$ cat config.mk
export PLATFORM = ihp-sg13g2
export DESIGN_NAME = phase_comp
export DESIGN_NICKNAME = d
export VERILOG_FILES = /design/src/rtl/phase_comp.sv
export SDC_FILE = /design/constraint.sdc
export NUM_CORES = 1
export LEC_CHECK = 0
export ABC_AREA = 1
export BUFFER_PORTS_ARGS = -buffer_cell sg13g2_buf_2
export CAP_MARGIN = 20
export CORE_MARGIN = 20
export CORE_UTILIZATION = 23
export CTS_CLUSTER_DIAMETER = 120
export DETAILED_ROUTE_END_ITERATION = 7
export SLEW_MARGIN = 20
export SYNTH_ARGS = -nofsm -noshare
export SYNTH_HDL_FRONTEND = slang
export SYNTH_SLANG_ARGS = --single-unit
$ cat constraint.sdc
create_clock -name clk -period 1.3 [get_ports clk]
set_clock_uncertainty 0.1 [all_clocks]
set_input_delay 0.26 -clock clk [delete_from_list [all_inputs] [get_ports clk]]
set_output_delay 0.26 -clock clk [all_outputs]
set_load 0.005 [all_outputs]
$ cat src/rtl/phase_comp.sv
`timescale 1ns/1ps
// Oversampled-PFB phase correction: ping-pong frame buffer whose read side circularly
// rotates each frame by (frame_index*DEC_FAC) mod FFT_LEN before handing it to the FFT.
module phase_comp #(
  parameter int WIDTH   = 16,
  parameter int FFT_LEN = 32,
  parameter int DEC_FAC = 24
) (
  input  logic                       clk,
  input  logic                       rst,
  input  logic                       en,
  input  logic                       vin,
  input  logic signed [WIDTH-1:0]    din,
  output logic                       vout,
  output logic signed [WIDTH-1:0]    dout,
  output logic                       sof,
  output logic [$clog2(FFT_LEN)-1:0] shift
);

  localparam int AW = $clog2(FFT_LEN);

  typedef enum logic {IDLE, READ} state_t;

  logic signed [WIDTH-1:0] mem [2*FFT_LEN];

  logic [AW-1:0] wr_ctr;
  logic          wr_bank;
  logic          wr_fire;
  logic          wr_last;
  logic [1:0]    full;
  logic [1:0]    full_set;
  logic [1:0]    full_clr;

  state_t        state, state_nxt;
  logic [AW-1:0] rd_ctr, rd_ctr_nxt;
  logic [AW-1:0] rd_shift, rd_shift_nxt;
  logic [AW-1:0] rot_acc, rot_acc_nxt;
  logic          rd_bank, rd_bank_nxt;

  logic [AW-1:0] addr_p0;
  logic          rd_p0;
  logic          first_p0;

  logic                    vld_p1;
  logic                    sof_p1;
  logic signed [WIDTH-1:0] dout_p1;
  logic [AW-1:0]           shift_p1;

  function automatic logic [AW-1:0] next_rot(input logic [AW-1:0] acc);
    logic [AW:0] sum;
    sum = {1'b0, acc} + (AW+1)'(DEC_FAC);
    if (sum >= (AW+1)'(FFT_LEN))
      sum = sum - (AW+1)'(FFT_LEN);
    return sum[AW-1:0];
  endfunction

  // ---- write side ----
  assign wr_fire  = en && vin;
  assign wr_last  = wr_fire && (wr_ctr == AW'(FFT_LEN-1));
  assign full_set = wr_last ? (2'b01 << wr_bank) : 2'b00;

  always_ff @(posedge clk or negedge rst) begin
    if (!rst) begin
      wr_ctr  <= '0;
      wr_bank <= 1'b0;
    end else if (wr_fire) begin
      wr_ctr <= wr_ctr + 1'b1;
      if (wr_last)
        wr_bank <= ~wr_bank;
    end
  end

  always_ff @(posedge clk) begin
    if (wr_fire)
      mem[{wr_bank, wr_ctr}] <= din;
  end

  // ---- read FSM / address stage p0 ----
  always_comb begin
    state_nxt    = state;
    rd_ctr_nxt   = rd_ctr;
    rd_bank_nxt  = rd_bank;
    rd_shift_nxt = rd_shift;
    rot_acc_nxt  = rot_acc;
    full_clr     = 2'b00;
    rd_p0        = 1'b0;
    first_p0     = 1'b0;
    addr_p0      = rd_ctr + rd_shift;
    case (state)
      IDLE: begin
        if (full[rd_bank]) begin
          state_nxt    = READ;
          rd_ctr_nxt   = '0;
          rd_shift_nxt = rot_acc;
          rot_acc_nxt  = next_rot(rot_acc);
        end
      end
      READ: begin
        rd_p0      = 1'b1;
        first_p0   = (rd_ctr == '0);
        rd_ctr_nxt = rd_ctr + 1'b1;
        if (rd_ctr == AW'(FFT_LEN-1)) begin
          full_clr[rd_bank] = 1'b1;
          rd_bank_nxt       = ~rd_bank;
          // Chain straight into the other bank when it is ready so frames stay contiguous.
          if (full[~rd_bank]) begin
            rd_ctr_nxt   = '0;
            rd_shift_nxt = rot_acc;
            rot_acc_nxt  = next_rot(rot_acc);
          end else begin
            state_nxt = IDLE;
          end
        end
      end
      default: state_nxt = IDLE;
    endcase
  end

  always_ff @(posedge clk or negedge rst) begin
    if (!rst) begin
      state    <= IDLE;
      rd_ctr   <= '0;
      rd_bank  <= 1'b0;
      rd_shift <= '0;
      rot_acc  <= '0;
      full     <= 2'b00;
    end else if (en) begin
      state    <= state_nxt;
      rd_ctr   <= rd_ctr_nxt;
      rd_bank  <= rd_bank_nxt;
      rd_shift <= rd_shift_nxt;
      rot_acc  <= rot_acc_nxt;
      full     <= (full | full_set) & ~full_clr;
    end
  end

  // ---- RAM read / output register stage p1 ----
  always_ff @(posedge clk or negedge rst) begin
    if (!rst) begin
      vld_p1   <= 1'b0;
      sof_p1   <= 1'b0;
      dout_p1  <= '0;
      shift_p1 <= '0;
    end else if (en) begin
      vld_p1 <= rd_p0;
      sof_p1 <= first_p0;
      if (rd_p0)
        dout_p1 <= mem[{rd_bank, addr_p0}];
      if (first_p0)
        shift_p1 <= rd_shift;
    end
  end

  assign vout  = vld_p1;
  assign sof   = sof_p1;
  assign dout  = dout_p1;
  assign shift = shift_p1;

endmodule

==> flow_summary_export.csv, run 1 <==
group,metric,value,unit
status,status,"finished, violations left",
status,violations,"fanout limit, setup timing",
final_layout,fin_area,127500,µm²
floorplanning,die_area,455600,µm²
synthesis,synth_top_area_share,56.16,%
synthesis,ys_ff_latch,1063,
clock_tree,htreeDepth,5,
routing,drtAntennaViolNets,0,
floorplanning,rows,167,
synthesis,yosysMostFrequentCell,"nand2_1",
global_route,grt_pass1_wl,359300,µm
sta,finalHoldViolCount,0,
synthesis,yosysSeqAreaShare,56.16,%
placed_design,dp_hpwl,190900,µm
critical_path,r2r_cells,15,
synthesis,synth_area,92730,µm²
clock_tree,tritoncts,"built",
critical_path,worstPathArrival,2090,ps
synthesis,synth.avg_cell_area,15.98,µm²
clock_tree,clock_path_buffers,4,
final_layout,areaGrowthSynthToFinish,37.50,%
power,p_leak,18040,nW
sta,finalCriticalPeriod,1895,ps
routing,vias,46178,
clock_tree,clk_latency,440,ps
sta,drv_fanout,1,
global_route,grt_pass1_vias,45831,
placed_design,placed_cell_area,112100,µm²
placed_design,post-place-ws,-727.2,ps
sta,slew_violations,0,
final_layout,final_core_util,31.83,%
floorplanning,ios,43,
global_route,antenna_found_initial,1,
synthesis,synth_common_cells,"nand2_1 (1817), dfrbpq_1 (1063), o21ai_1 (1038)",
routing,wirelength,251000,µm
floorplanning,die_w,675.0,µm
final_layout,diodes,0,
sta,hold_ws,83.60,ps
clock_tree,ctsRootBufferMaster,"buf_16",
routing,viasPerCell,5.882,
final_layout,drive_gt1_share,17.73,%
critical_path,reg2reg_setup_slack,-590,ps
sta,finalCritPeriodShare,145.8,%
floorplanning,nWellTaps,0,
sta,max_clock_freq,527.8,MHz
sta,fin_ws,-594.8,ps
power,totalPowerFinal,129.2,mW
final_layout,final_cells,7851,
sta,slew_headroom,87.10,%
critical_path,rr_startpoint,"rd_ctr[0]$_DFFE_PN0P_",
routing,drtIter0Drc,2730,
floorplanning,core,400600,µm²
sta,setup_tns,-36610,ps
synthesis,yosys_warnings,1,
critical_path,cp_data_required_time,1490,ps
critical_path,worstSetupEndpointType,"flop",
synthesis,synthesis.instances,5802,
critical_path,crit_type,"reg -> reg",
global_route,grt_overflow,0,
clock_tree,clk_pin_slew,30,ps
synthesis,synth.area.top_cells,"dfrbpq_1 (56%), nand2_1 (14%), o21ai_1 (10%), nand3_1 (4.2%), nor2b_1 (3.2%)",
critical_path,r2r_end,"dout[14]$_DFFE_PN0P_",
floorplanning,initial_core_util,23.15,%
global_route,grt_max_degree,17,
critical_path,worstPathMaxFanout,7,
clock_tree,clock_sink_count,1063,
sta,setup_violations,592,
placed_design,globalplace.congestion,0.4994,
synthesis,synth_cell_type_count,27,
placed_design,dp.cells,7562,
power,vdd_ir_drop_max,58510,µV
critical_path,crit_end,"dout[14]$_DFFE_PN0P_",
clock_tree,numCtsBuffers,183,
critical_path,startpoint_type,"flop",
final_layout,nNetsFinal,7865,
sta,worstMarginPinSlew,323.6,ps
routing,drtPass1Iterations,5,
synthesis,synth_top_area_cell,"dfrbpq_1",
power,p_per_area,1013,nW/µm²
routing,drc,0,
sta,rsz0062_at_grt,"yes",
flow_run,cap_violations,0,
placed_design,numPortBuffers,39,
synthesis,synth_flop_cell,"dfrbpq_1",
floorplanning,die_h,675.0,µm
min_path,hp-class,"in -> reg",
routing,wl_per_cell,31.97,µm
global_route,grt_use_total,6.842,%
critical_path,timing.critical_path.from,"rd_ctr[0]$_DFFE_PN0P_",
-- power breakdown --
part | internal (mW) | switching, mW
clock | 21.3 | 10.6
sequential | 56.4 | 3.49
combinational | 16.9 | 20.5
-- worst min-delay path by stage --
stage,end,slack [ps],depth (start not counted),startpoint
after floorplan,rot_acc[4]$_DFFE_PN0P_,160,1,rot_acc[4]$_DFFE_PN0P_
after global placement,rot_acc[4]$_DFFE_PN0P_,170,1,rot_acc[4]$_DFFE_PN0P_
after detailed placement,rot_acc[4]$_DFFE_PN0P_,180,1,rot_acc[4]$_DFFE_PN0P_
after CTS,mem[31][13]$_DFFE_PP_,0.9,4,din[13]
after global routing,wr_ctr[0]$_DFFE_PN0P_,20,5,vin
final,mem[5][10]$_DFFE_PP_,80,4,din[10]
-- worst max-delay path, cell delays in order, from the launching register on --
cell	delay (ps)
dfrbpq_2	250
inv_4	50
nor2_2	100
buf_8	110
buf_8	80
buf_4	110
nand2_1	60
nand2_1	60
nor2b_2	40
nand2_2	40
nand3_1	210
nand3_1	190
nand3_1	190
nand2_2	80
nand2_2	60
nand2_2	40
-- cell usage in the layout, fill, tap and decap left out, types with 21 or more instances in the layout --
cell,count
nand2_1,1667
dfrbpq_1,1053
o21ai_1,1038
tiehi,1024
buf_1,475
buf_8,428
nand3_1,426
buf_16,328
nor2b_1,304
a21oi_1,225
buf_2,211
buf_4,168
nand2_2,156
nor2_1,91
a22oi_1,55
inv_1,37
nor3_1,26
nor2b_2,23
nor2_2,21
-- repair_timing --
| action | 4_1_cts | 5_1_grt |
|---|---|---|
| setup endpoints to repair | 778 | 939 |
| hold endpoints to repair | 5 | 1 |
| pin swaps | 83 | 143 |
| setup buffers | 40 | 82 |
| hold buffers | 4 | 1 |
| gates resized for setup | 177 | 512 |
-- layout make-up --
class / count / area (µm²)
clock inverters: 1 / 10.89
inverters: 53 / 375.6
flip-flops and latches: 1063 / 52090
tie cells: 1027 / 7454
multi-input cells: 4092 / 34710
repair buffers: 1425 / 24240
clock buffers: 190 / 8618
fillers: 25721 / 273100
-- registers in the layout (all words and copies together) (netlist names) --
register and count:
mem 1024, dout 16, rd_ctr 5, wr_ctr 5, full 2, rd_shift 2
rot_acc 2, shift 2, rd_bank 1, sof 1, state 1, vout 1
wr_bank 1
-- cells by family after synthesis --
logic type | share of synthesized area, %
buffers and inverters | 7.326
AO/OA/AOI/OAI | 13.12
XOR/XNOR | 0.1565
flip-flops | 56.16
AND/OR/NAND/NOR | 23.22
other | 0.01565
-- metal layers --
metal	part of all wire [%]	vias to the layer above	wire (µm)	GRT usage, %
Metal1	-	23045	-	-
Metal2	49	21684	123200	15.72
Metal3	46	1425	115200	11.64
Metal4	5.0	24	12440	0.3682
Metal5	0.074	-	186	0
Note: power is estimated with default switching activity, not from simulation.
==> run 2: changes to the inputs <==
CELL_PAD_IN_SITES_DETAIL_PLACEMENT = 0   (was unset)
CELL_PAD_IN_SITES_GLOBAL_PLACEMENT = 1   (was unset)
CORE_MARGIN = unset   (was 20)
PLACE_DENSITY_LB_ADDON = 0.1   (was unset)
==> flow_summary_export.csv, run 2 (same netlist as run 1, synthesis figures left out) <==
group,metric,value,unit
status,status,"finished, violations left",
status,violations,"fanout limit, setup timing",
placed_design,dp.cells,7850,
power,vdd_ir_drop_max,34470,µV
sta,max_clock_freq,510.3,MHz
critical_path,startpoint_type,"flop",
final_layout,areaGrowthSynthToFinish,40.85,%
global_route,grt_max_degree,17,
floorplanning,die_w,670.0,µm
clock_tree,clock_sink_count,1063,
floorplanning,nWellTaps,0,
power,power_switching,38.03,mW
clock_tree,clk_latency,450,ps
placed_design,dp_hpwl,233500,µm
critical_path,r2r_end,"dout[13]$_DFFE_PN0P_",
routing,dr_wl_metal3,145600,µm
power,p_leak,17740,nW
power,p_seq_share,43.6,%
floorplanning,ios,43,
global_route,grt_use_total,8.496,%
global_route,grt_pass1_vias,46760,
critical_path,reg2reg_setup_slack,-660,ps
final_layout,multi_input_area,34570,µm²
sta,fin_ws,-659.5,ps
global_route,grt_pass1_wl,414200,µm
final_layout,fill_cells,26364,
power,p_comb_share,32.1,%
routing,drtIter0Drc,1942,
routing,drtAntennaViolNets,0,
sta,finalCriticalPeriod,1960,ps
final_layout,final_cells,8200,
power,p_per_area,1044,nW/µm²
placed_design,globalplace.congestion,0.4497,
routing,viasPerCell,5.481,
final_layout,final_common_cell,"nand2_1",
power,p_sw_share,27.90,%
placed_design,numPortBuffers,39,
min_path,whs_path_depth,5,
global_route,antenna_found_initial,4,
critical_path,r2r_cells,17,
placed_design,placed_cell_area,115000,µm²
power,p_int,98.28,mW
floorplanning,rows,167,
floorplanning,core,400600,µm²
critical_path,crit_type,"reg -> reg",
flow_run,cap_violations,0,
final_layout,seqCellArea,52120,µm²
final_layout,fin_area,130600,µm²
clock_tree,ctsRootBufferMaster,"buf_16",
routing,drtPass1Iterations,5,
final_layout,drive_gt1_share,18.40,%
clock_tree,tritoncts,"built",
sta,setup_violations,378,
global_route,grt_overflow,0,
critical_path,cp_data_required_time,1540,ps
sta,rsz0062_at_grt,"yes",
final_layout,regMostFlops,"mem",
clock_tree,htreeDepth,5,
routing,metal4WireLength,3125,µm
sta,slew_violations,0,
final_layout,final_core_util,32.61,%
clock_tree,numCtsBuffers,184,
sta,worstMarginPinSlew,335.0,ps
routing,wirelength,302600,µm
clock_tree,clock_path_buffers,4,
min_path,hold_path.startpoint,"din[3]",
routing,wl_metal2,153700,µm
clock_tree,clk_pin_slew,30,ps
sta,setup_tns,-26090,ps
sta,hold_ws,155.9,ps
floorplanning,die_h,670.0,µm
routing,drc,0,
final_layout,largest_reg_flops,1024,
min_path,hp-class,"in -> reg",
final_layout,mostFrequentLayoutCells,"nand2_1 (1690), o21ai_1 (1038), dfrbpq_1 (1037), tiehi (1024), buf_1 (670)",
min_path,whs_endpoint,"mem[63][3]$_DFFE_PP_",
routing,wl_per_cell,36.90,µm
floorplanning,initial_core_util,23.15,%
sta,finalHoldViolCount,0,
power,clock_power_share,24.3,%
sta,slew_headroom,86.64,%
sta,drv_fanout,2,
sta,finalCritPeriodShare,150.7,%
critical_path,rr_startpoint,"rd_ctr[1]$_DFFE_PN0P_",
floorplanning,die_area,448800,µm²
routing,vias,44948,
critical_path,worstSetupEndpointType,"flop",
critical_path,worstPathMaxFanout,6,
critical_path,worstPathArrival,2190,ps
final_layout,nNetsFinal,8206,
[run 2: cell count changes in the layout (fill, tap and decap cells not counted), moves of 23 or more]
cell,previous run,this run
buf_1,475,670
buf_2,211,235
buf_4,168,290
nand2_1,1667,1690
nand2_2,156,133
[run 2: layout make-up]
| cell class | instances | area share [%] |
|---|---|---|
| diodes | 1 | 0.004168 |
| clock buffers | 192 | 6.668 |
| clock inverters | 7 | 0.03473 |
| inverters | 53 | 0.2862 |
| multi-input cells | 4092 | 26.47 |
| flip-flops and latches | 1063 | 39.91 |
| tie cells | 1027 | 5.707 |
| repair buffers | 1765 | 20.92 |
[run 2: per-stage QoR]
step                setup slack (ps)  total power, mW
floorplan                     -23.73            74.98
global placement               -1041            100.7
detailed placement             -1036            100.7
CTS                           -636.0            136.7
global route                  -738.6            143.2
finish                        -659.5            136.3
[run 2: routing by layer]
metal / global-route usage, % / vias to the layer above / share of wire [%]
Metal1: - / 23771 / -
Metal2: 19.04 / 20793 / 51
Metal3: 15.15 / 376 / 48
Metal4: 0.04621 / 8 / 1.0
Metal5: 0 / - / 0.030
[run 2: repair_timing]
action / CTS / global route
setup buffers: 83 / 84
endpoints found under the hold margin: 63 / 1
resized for setup: 347 / 320
hold buffers: 18 / 1
pin swaps: 101 / 101
endpoints found under the setup margin: 928 / 944
[run 2: worst max-delay path: stages, from the launching register on]
cell	delay, ps
dfrbpq_2	210
buf_2	90
nor2_2	130
buf_8	150
buf_16	90
buf_8	80
buf_8	70
nand2_1	40
nor2b_1	80
nand2_1	40
nand3_1	90
buf_4	100
nand3_1	40
buf_4	120
nand3_1	220
nand2_1	110
nand2_2	60
nand2_2	30
[run 2: power by group through the flow]
stage          clock network, mW  logic [mW]  registers, mW
5_1_grt                     34.8        48.2           60.1
4_1_cts                     33.5        43.7           59.5
3_5_place_dp                   0        40.9           59.8
6_report                    33.1        43.8           59.5
3_3_place_gp                   0        40.9           59.8
2_1_floorplan                  0        16.5           58.5
[run 2: how the worst max path moves through the flow]
stage               cells past startpoint  slack [ps]                   from                    to
detailed placement                     15       -1040  rd_ctr[1]$_DFFE_PN0P_  dout[10]$_DFFE_PN0P_
finish                                 17        -660  rd_ctr[1]$_DFFE_PN0P_  dout[13]$_DFFE_PN0P_
global route                           16        -740  rd_ctr[1]$_DFFE_PN0P_  dout[13]$_DFFE_PN0P_
CTS                                    16        -640  rd_ctr[1]$_DFFE_PN0P_  dout[10]$_DFFE_PN0P_
global placement                       15       -1040  rd_ctr[1]$_DFFE_PN0P_  dout[10]$_DFFE_PN0P_
floorplan                              15         -20  rd_ctr[1]$_DFFE_PN0P_   dout[1]$_DFFE_PN0P_
==> run 3: changes to the inputs <==
ABC_AREA = unset   (was 1)
==> flow_summary_export.csv, run 3 <==
group,metric,value,unit
sta,rsz0062_at_grt,"yes",
routing,wl_per_cell,46.56,µm
final_layout,drive_gt1_share,20.37,%
synthesis,synthesis.instances,3459,
critical_path,slowest_stage,"dlygate4sd3_1",
routing,metal4WireLength,1197,µm
sta,finalHoldViolCount,0,
clock_tree,numCtsBuffers,184,
final_layout,regMostFlops,"mem",
critical_path,crit_type,"in -> reg",
placed_design,numPortBuffers,39,
synthesis,synth_cell_type_count,42,
sta,finalCriticalPeriod,1880,ps
global_route,grt_pass1_wl,349300,µm
routing,top_layer,"Metal4",
critical_path,startpoint_type,"input port",
sta,worstMarginPinSlew,479.8,ps
critical_path,worstPathMaxFanout,8,
flow_run,cap_violations,0,
floorplanning,die_h,666.3,µm
routing,wl_metal2,128000,µm
clock_tree,clk_latency,450,ps
routing,wirelength,258000,µm
routing,drtPass1Iterations,4,
critical_path,crit_path_max_incr_delay,470,ps
routing,drc,0,
final_layout,final_common_cell,"mux2_1",
sta,drv_fanout,4,
clock_tree,clk_pin_slew,30,ps
sta,finalCritPeriodShare,144.6,%
power,vdd_ir_drop_max,20170,µV
synthesis,synth_common_cells,"mux2_1 (1121), dfrbpq_1 (1063), mux4_1 (201)",
floorplanning,rows,166,
global_route,antenna_found_initial,4,
global_route,grt_pass1_vias,35799,
floorplanning,die_area,443900,µm²
routing,viasPerCell,5.709,
power,p_leak,18010,nW
synthesis,synth_flop_cell,"dfrbpq_1",
placed_design,dp_hpwl,197600,µm
sta,max_clock_freq,531.8,MHz
floorplanning,core,395800,µm²
critical_path,cp_data_required_time,1500,ps
final_layout,areaGrowthSynthToFinish,35.71,%
critical_path,crit_path_cell_trace,"buf_2 -> dlygate4sd3_1 -> buf_1 -> and2_1 -> buf_1 -> nand2_1 -> buf_8 -> buf_2 -> a221oi_1 -> a221oi_1",
critical_path,worstSetupEndpointType,"flop",
clock_tree,clock_path_buffers,4,
routing,drtAntennaViolNets,0,
placed_design,post-place-ws,-871.2,ps
global_route,grt_use_total,7.415,%
synthesis,synth_top_area_share,56.81,%
critical_path,worstPathArrival,2080,ps
synthesis,synth_top_area_cell,"dfrbpq_1",
floorplanning,nWellTaps,0,
clock_tree,tritoncts,"built",
sta,slew_headroom,80.87,%
status,violations,"fanout limit, setup timing",
floorplanning,die_w,666.3,µm
sta,setup_tns,-67540,ps
final_layout,nNetsFinal,5542,
routing,drtIter0Drc,1062,
floorplanning,ios,43,
placed_design,globalplace.congestion,0.4480,
final_layout,final_core_util,31.43,%
synthesis,yosysSeqAreaShare,56.81,%
clock_tree,clock_sink_count,1063,
sta,slew_violations,0,
synthesis,yosys_warnings,1,
synthesis,yosysMostFrequentCell,"mux2_1",
synthesis,synth_area,91660,µm²
routing,vias,31634,
clock_tree,htreeDepth,5,
synthesis,ys_ff_latch,1063,
clock_tree,ctsRootBufferMaster,"buf_16",
critical_path,critPathBufInv,6,
status,status,"finished, violations left",
global_route,grt_overflow,0,
synthesis,synth.avg_cell_area,26.50,µm²
final_layout,largest_reg_flops,1024,
routing,dr_wl_metal3,128800,µm
global_route,grt_max_degree,17,
critical_path,cp_top_family,"buffers and inverters",
min_path,hp-class,"in -> reg",
power,p_per_area,887.5,nW/µm²
synthesis,synth.area.top_cells,"dfrbpq_1 (57%), mux2_1 (22%), mux4_1 (8.4%), buf_4 (2.2%), buf_8 (1.5%)",
sta,fin_ws,-580.4,ps
final_layout,mostFrequentLayoutCells,"mux2_1 (1098), dfrbpq_1 (1041), tiehi (1024), buf_1 (473), buf_16 (342)",
sta,setup_violations,926,
floorplanning,initial_core_util,23.16,%
==> run 3: changes by cell type after synthesis, sizes merged, moves of 27 or more <==
cell,delta
mux4,+201
a21oi,-176
nand3,-395
nand2b,+68
inv,-33
nand2,-1783
buf,-186
and2,+40
o21ai,-935
nor2b,-318
a221oi,+56
nor3,-27
mux2,+1127
==> run 3: where the power goes <==
group | total (mW) | internal (mW) | switching [mW]
Combinational | 23.2 | 13.4 | 9.77
Clock | 32.9 | 21.5 | 11.3
Sequential | 54.3 | 52.1 | 2.18
==> run 3: path summary, 6_finish.rpt <==
path,slack [ps],cells past startpoint,from,to
max in group asynchronous,360,3,rst,rot_acc[3]$_DFFE_PN0P_
min in group asynchronous,430,2,rst,dout[2]$_DFFE_PN0P_
setup reg to reg,-560,11,rd_ctr[0]$_DFFE_PN0P_,dout[6]$_DFFE_PN0P_
hold reg to reg,180,1,rot_acc[4]$_DFFE_PN0P_,rot_acc[4]$_DFFE_PN0P_
hold / removal,120,3,din[1],mem[31][1]$_DFFE_PP_
setup / recovery,-580,10,en,dout[7]$_DFFE_PN0P_
==> run 3: routing by layer <==
metal | vias up | GRT usage (%)
Metal1 | 16801 | -
Metal2 | 14708 | 16.21
Metal3 | 125 | 13.56
Metal4 | 0 | 0.02022
Metal5 | - | 0
==> run 3: final cells by class <==
cell class              instances  area, µm²
repair buffers               1258      21150
diodes                          7      38.10
flip-flops and latches       1063      52120
tie cells                    1027       7454
multi-input cells            1968      34710
clock inverters                 6      43.55
fillers                     25047     271400
clock buffers                 192       8709
inverters                      20      165.1
==> run 3: per-stage QoR <==
step                      std cells  cell area (µm²)  total power [mW]  hold slack (ps)
after floorplan                4484           101000             66.38            160.2
after global placement         5181           110000             76.21            171.3
after detailed placement       5181           110000             76.13            172.6
after CTS                      5475           122800             111.3            15.96
after global routing           5534           124400             114.6            29.14
final                          5541           124400             110.4            121.2
==> run 3: worst reg2reg max path: stages (launching register included) <==
cell and delay (ps):
dfrbpq_2 220, buf_16 100, buf_1 90, buf_8 100
buf_16 80, buf_2 90, mux4_1 230, a22oi_1 90
nand3_1 130, a221oi_1 260, buf_4 180, nor4_2 40
==> run 3: logic make-up after synthesis <==
logic type,after synthesis,synth area share [%]
multiplexers,1328,30.68
AND/OR/NAND/NOR,358,3.391
XOR/XNOR,14,0.2217
flip-flops,1063,56.81
AO/OA/AOI/OAI,268,3.112
other,2,0.01584
buffers and inverters,426,5.770
==> run 3: what timing repair did <==
item,4_1_cts,5_1_grt
hold endpoints to repair,66,0
gates resized for setup,344,118
hold buffers,14,0
endpoints found under the setup margin,1020,1061
setup buffers,96,72
pin swaps,94,69
